### config.mk
export PLATFORM = ihp-sg13g2
export DESIGN_NAME = alu_writeback
export DESIGN_NICKNAME = d
export VERILOG_FILES = /design/src/rtl/alu_writeback.sv
export SDC_FILE = /design/constraint.sdc
export NUM_CORES = 1
export LEC_CHECK = 0
export ABC_AREA = 1
export BUFFER_PORTS_ARGS = -buffer_cell sg13g2_buf_2
export CORE_ASPECT_RATIO = 2
export CORE_MARGIN = 20
export CORE_UTILIZATION = 50
export DETAILED_ROUTE_END_ITERATION = 12
export PLACE_DENSITY = 0.71
export SETUP_SLACK_MARGIN = 0.02
export SLEW_MARGIN = 20
export SYNTH_ARGS = -nofsm -noshare
export SYNTH_HDL_FRONTEND = slang
export SYNTH_SLANG_ARGS = --single-unit
### constraint.sdc
create_clock -name clk -period 4.5 [get_ports clk]
set_input_delay 0 -clock clk [delete_from_list [all_inputs] [get_ports clk]]
set_output_delay 0 -clock clk [all_outputs]
set_load 0.02 [all_outputs]
### src/rtl/alu_writeback.sv
// ALU writeback stage: captures one ALU bundle, commits it to an 8-bit register file and SREG.
// Optional ALU_WB_BYPASS_EN forwards pending write data onto the read ports.
module alu_writeback #(
    parameter int unsigned NUM_REGS = 8,
    parameter int unsigned ADDR_W   = 3
) (
    input  logic              clk,
    input  logic              reset,
    input  logic              in_valid,
    output logic              in_ready,
    input  logic [3:0]        in_fsl,
    input  logic [ADDR_W-1:0] in_dest,
    input  logic [7:0]        in_result,
    input  logic [7:0]        in_mul_high,
    input  logic [3:0]        in_sreg,
    input  logic [ADDR_W-1:0] rd_addr_a,
    output logic [7:0]        rd_data_a,
    input  logic [ADDR_W-1:0] rd_addr_b,
    output logic [7:0]        rd_data_b,
    output logic [3:0]        sreg_q,
    output logic              busy,
    output logic              wb_done
);

    localparam logic [3:0] FslMul = 4'b1110;
    localparam logic [3:0] FslCmp = 4'b1111;

    typedef enum logic [1:0] {StIdle, StWriteLo, StWriteHi} state_e;

    state_e            state_q;
    logic [3:0]        fsl_q;
    logic [ADDR_W-1:0] dest_q;
    logic [7:0]        result_q;
    logic [7:0]        mul_high_q;
    logic [3:0]        sreg_held_q;
    logic [7:0]        regs_q [NUM_REGS];
    logic [ADDR_W-1:0] dest_hi;

    // NUM_REGS is a power of two, so the natural ADDR_W overflow gives the wrap to r0.
    assign dest_hi  = dest_q + ADDR_W'(1);
    assign in_ready = (state_q == StIdle);
    assign busy     = (state_q != StIdle);

    always_ff @(posedge clk or posedge reset) begin
        if (reset) begin
            state_q     <= StIdle;
            fsl_q       <= 4'h0;
            dest_q      <= '0;
            result_q    <= 8'h00;
            mul_high_q  <= 8'h00;
            sreg_held_q <= 4'h0;
            sreg_q      <= 4'h0;
            wb_done     <= 1'b0;
            for (int unsigned i = 0; i < NUM_REGS; i++) begin
                regs_q[i] <= 8'h00;
            end
        end else begin
            wb_done <= 1'b0;
            unique case (state_q)
                StIdle: begin
                    if (in_valid) begin
                        fsl_q       <= in_fsl;
                        dest_q      <= in_dest;
                        result_q    <= in_result;
                        mul_high_q  <= in_mul_high;
                        sreg_held_q <= in_sreg;
                        state_q     <= StWriteLo;
                    end
                end
                StWriteLo: begin
                    sreg_q <= sreg_held_q;
                    if (fsl_q != FslCmp) begin
                        regs_q[dest_q] <= result_q;
                    end
                    if (fsl_q == FslMul) begin
                        state_q <= StWriteHi;
                    end else begin
                        state_q <= StIdle;
                        wb_done <= 1'b1;
                    end
                end
                StWriteHi: begin
                    regs_q[dest_hi] <= mul_high_q;
                    state_q         <= StIdle;
                    wb_done         <= 1'b1;
                end
                default: state_q <= StIdle;
            endcase
        end
    end

`ifdef ALU_WB_BYPASS_EN
    logic lo_pending;
    logic hi_pending;

    // COMPARE never writes the array, so it has nothing to forward.
    assign lo_pending = (state_q == StWriteLo) && (fsl_q != FslCmp);
    assign hi_pending = (state_q == StWriteHi);

    always_comb begin
        rd_data_a = regs_q[rd_addr_a];
        if (lo_pending && (rd_addr_a == dest_q)) begin
            rd_data_a = result_q;
        end else if (hi_pending && (rd_addr_a == dest_hi)) begin
            rd_data_a = mul_high_q;
        end
    end

    always_comb begin
        rd_data_b = regs_q[rd_addr_b];
        if (lo_pending && (rd_addr_b == dest_q)) begin
            rd_data_b = result_q;
        end else if (hi_pending && (rd_addr_b == dest_hi)) begin
            rd_data_b = mul_high_q;
        end
    end
`else
    assign rd_data_a = regs_q[rd_addr_a];
    assign rd_data_b = regs_q[rd_addr_b];
`endif

endmodule

# Yosys cells after proc, flatten, opt, wreduce, memory -nomap -nowiden
# Index checks and enable logic that the tools add are counted.
# word_totals
register_bits	98
inputBits	36
out_inout_bits	23
elab_cells	59
# op_classes
n_addsub	1
n_lt_le_gt_ge	6
n_eq_ne	6
muxes	19
bitwise	4
n_reduce_logical	7
# op_table
operator	n
bitwise mux 64 bit	2
case mux 64 bit (2 select lines)	1
2-to-1 mux 64 bit	1
binary-select mux 8 bit (select 3 bit)	2
demux 8 bit (select 3 bit)	2
2-to-1 mux 8 bit	6
greater-or-equal comparator 4 bit, second input constant	4
inverter 3 -> 4 bit	4
< comparator 4 x 1 -> 1 bit, second input constant	2
== test 4 bit, second input constant	1
2-to-1 mux 2 bit	2
!= test 2 bit, second input constant	2
!= test 4 bit, second input constant	1
case mux 2 bit (2 select lines)	1
AND reduction 2 bit	2
nonzero test 2 bit	2
adder 3 x 1 -> 3 bit, second input constant	1
== test 2 x 1 -> 1 bit, second input constant	1
== test 2 bit, second input constant	1
logical AND 1 bit	2
logical NOT 2 bit	1
case mux 1 bit (2 select lines)	1
2-to-1 mux 1 bit	1

# Logic depth before layout (Yosys ltp)
# logic_depth
depth_word	8
depth_mapped	11
mapped_depth_nobuf	8

# Least setup slack after synthesis
# No wires, ideal clock.
# synth_path
path_type	reg2reg
from	register state_q[0]
to	register mul_high_q[1]
setup_time_ps	119
arrival_ps	882
required_time_ps	4381
slack_ps	3499
path_stages_with_launch	6
n_path_buf	2
period_less_slack_ps	1001
path_cell_list	dfrbpq_1 > nor2_1 > nand2_1 > buf_1 > buf_2 > mux2_1
# synth_via
elab_chain_cells	2
# synth_lines
element	line_no	text
start, declared	30	state_e state_q;
start signal, assigned	46	state_q <= StIdle;
start signal, assigned	67	state_q <= StWriteLo;
start signal, assigned	76	state_q <= StWriteHi;
logical NOT 2 bit	-	
via in_ready	10	output logic in_ready,
AND reduction 2 bit (no line)	-	
end signal, assigned	65	mul_high_q <= in_mul_high;
end, declared	34	logic [7:0] mul_high_q;
# The timed path passes the listed nets, and every way through them passes these cells.
# A chain may end at the register's enable or synchronous reset.

# Final worst setup path
# layout_path
from	register state_q[1]
to	register regs_q[50] (netlist bit)
# layout_via
elab_chain_cells	3
word_cells_on_any_way	6
cone_classes	eq/ne: 3; mux: 1; reduce/logical: 2
# layout_lines
element	line_no	text
== test 2 x 1 -> 1 bit or == test 2 bit (tied branches)	59	unique case (state_q)
!= test 2 bit (no line) or nonzero test 2 bit (tied branches)	-	
AND reduction 2 bit (no line)	-	
end signal, assigned by index	73	regs_q[dest_q] <= result_q;
end signal, assigned by index	83	regs_q[dest_hi] <= mul_high_q;
end, declared	36	logic [7:0] regs_q [NUM_REGS];
# Parallel ways exist; a longest one is shown, timed or not.

==> results.tsv <==
metric	value	unit
totalWireLength	25900	um
drv_fanout	0	
start_util	0.510	
ioPinCount	59	
critPathRequiredTime	4660	ps
syn_area	0.0116	mm^2
hpwl	20600	um
yosysMostFrequentCell	nand2_1	
tightest_slew	494	ps
nNetsFinal	1092	
drc	0	
final.setup_skew	4.86	ps
timing.critical_path.from	state_q[1]	
worstPathArrival	1700	ps
path_class	reg -> reg	
design.die.area	0.0376	mm^2
outcome	finished clean	
cts_buffer_depth	3	
portBuffers	58	
peakVddDrop	7.12	mV
dr_total_vias	6470	
clk_pin_slew	30	ps
cts_buffers	25	
synth_warnings	1	
hp-class	in -> reg	
cts_max_level	4	
tap_cells	0	
dieHeight	255	um
diodes	0	
cts_tree	done	
leakage	0.639	uW
power.total	2700	uW
grt_max_degree	9	
ys_types	21	
synth_seq_area_share	0.415	
finalMaxSlewViolations	0	
cp_slowest_cell	nand2_1	
antenna_found_initial	0	
area_growth	16.0	%
grt_pass1_wl	39700	um
critPathMaxFanout	8	
fin_crit_sh	0.342	
fmax	0.650	GHz
syn_avg_cell_area	12.7	um^2
rsz0062_at_grt	no	
grt_most_used_layer	Metal2	
relSlewSlack	0.803	
core	0.0227	mm^2
die_w	148	um
crit_path_end_kind	flop	
syn_nets	946	
hold_viol	0	
dr.pass1.iters	4	
ys_top_cells_by_area	dfrbpq_1, nand2_1, nand3_1	
ys_top_cells_by_count	nand2_1, nand3_1, dfrbpq_1, o21ai_1, inv_1	
worstHoldStart	in_valid	
fin_tns_setup	0	ps
fin_crit	1540	ps
yosys.area.top_type	dfrbpq_1	
synth_ff_type	dfrbpq_1	
grt_use_metal4	0.0150	
rows	56	
wl_per_cell	24.5	um
r2r_start	state_q[1]	
drtIter0Drc	485	
cap_violations	0	
reg2reg_slack	2960	ps
gp_congestion	0.546	
p_per_area	202	mW/mm^2
grt_pass1_vias	6010	
path_cells	nand2_1, inv_2, buf_1, buf_1, nand2_2, buf_1, nand2_2, nand2_1, nand2_1	
cts_setup_buffers	0	
cts_root_buf	buf_8	
overflow	0	
synthCells	910	
clock_latency	290	ps
cts.sinks	98	
routed_via_density	6.13	
drive_gt1_frac	0.118	
ys_ff_latch	98	
metal3_usage	0.118	
cp-start-kind	flop	
grt_usage	0.0937	
setup_viol	0	
route.antenna.remaining_nets	0	
fillCellCount	1331	
grt.metal2_usage	0.261	
slowest_delay	210	ps
netlist.area_leader.share	0.415	
per-stage QoR:
| stage | hold WS (ps) | utilization | worst slack, ps | std cells | area, um^2 |
|---|---|---|---|---|---|
| after floorplan | 114 | - | 2600 | 910 | 11600 |
| after detailed placement | 179 | 0.538 | 2980 | 1002 | 12200 |
| after CTS | 29.2 | 0.592 | 2970 | 1056 | 13400 |
| after global routing | 41.7 | 0.592 | 2800 | 1056 | 13400 |
| after global placement | 175 | 0.538 | 3050 | 1002 | 12200 |
| final | 50.4 | 0.592 | 2960 | 1056 | 13400 |
metal layers:
| metal | routed length [um] | vias up |
|---|---|---|
| Metal5 | 14 | - |
| Metal4 | 2940 | 2 |
| Metal3 | 9590 | 322 |
| Metal2 | 13300 | 2866 |
| Metal1 | - | 3280 |
worst paths after layout:
kind                            endpoint  cells after the start
setup / recovery              regs_q[50]                      9
hold / removal             mul_high_q[7]                      3
setup reg to reg              regs_q[50]                      9
hold reg to reg                sreg_q[3]                      2
max in group asynchronous     regs_q[38]                      6
min in group asynchronous     regs_q[29]                      2
final cells by class:
| class | instances | area, um^2 | share of cell area |
|---|---|---|---|
| inverters | 57 | 348 | 0.0260 |
| clock inverters | 2 | 10.9 | 0.000812 |
| repair buffers | 178 | 1640 | 0.122 |
| multi-input cells | 696 | 5850 | 0.436 |
| clock buffers | 25 | 764 | 0.0569 |
| flip-flops and latches | 98 | 4800 | 0.358 |
critical path: cells and delay by family (launching register included):
family	cells	cell delay [ps]
DFF	1	200
buffers and inverters	4	680
and+or+nand+nor	5	540
sequential cells by signal, indices dropped and copies added (netlist names):
name and count:
wb_done 1, sreg_q 4, fsl_q 4, regs_q 64
dest_q 3, result_q 8, state_q 2, sreg_held_q 4
mul_high_q 8
where the power goes:
part	switching [uW]	internal [uW]
Combinational	279	172
Sequential	68.7	1390
Clock	262	535
Total	609	2090
logic make-up (layout without fill, tap and decap cells):
| kind of cell | count (synthesis) | count (layout) | synth area share |
|---|---|---|---|
| and+or+nand+nor | 568 | 568 | 0.385 |
| buffers and inverters | 116 | 262 | 0.0794 |
| AOI/OAI and AO/OA | 103 | 103 | 0.0808 |
| DFF | 98 | 98 | 0.415 |
| muxes | 25 | 25 | 0.0397 |
repair_timing:
action,CTS,global route
hold buffers,27,0
endpoints found under the hold margin,27,0
resized for setup,0,0
layout by cell type (no fill, tap or decap), drive strengths merged, types with 9 or more instances in the layout:
master       synthesis  final
nand2              408    408
buf                 59    176
nand3              116    116
dfrbpq              98     98
o21ai               65     65
inv                 57     59
a21oi               38     38
nor2                29     29
dlygate4sd3          0     27
mux2                25     25
nor2b                9      9
Note: power is estimated with default switching activity, not from simulation.
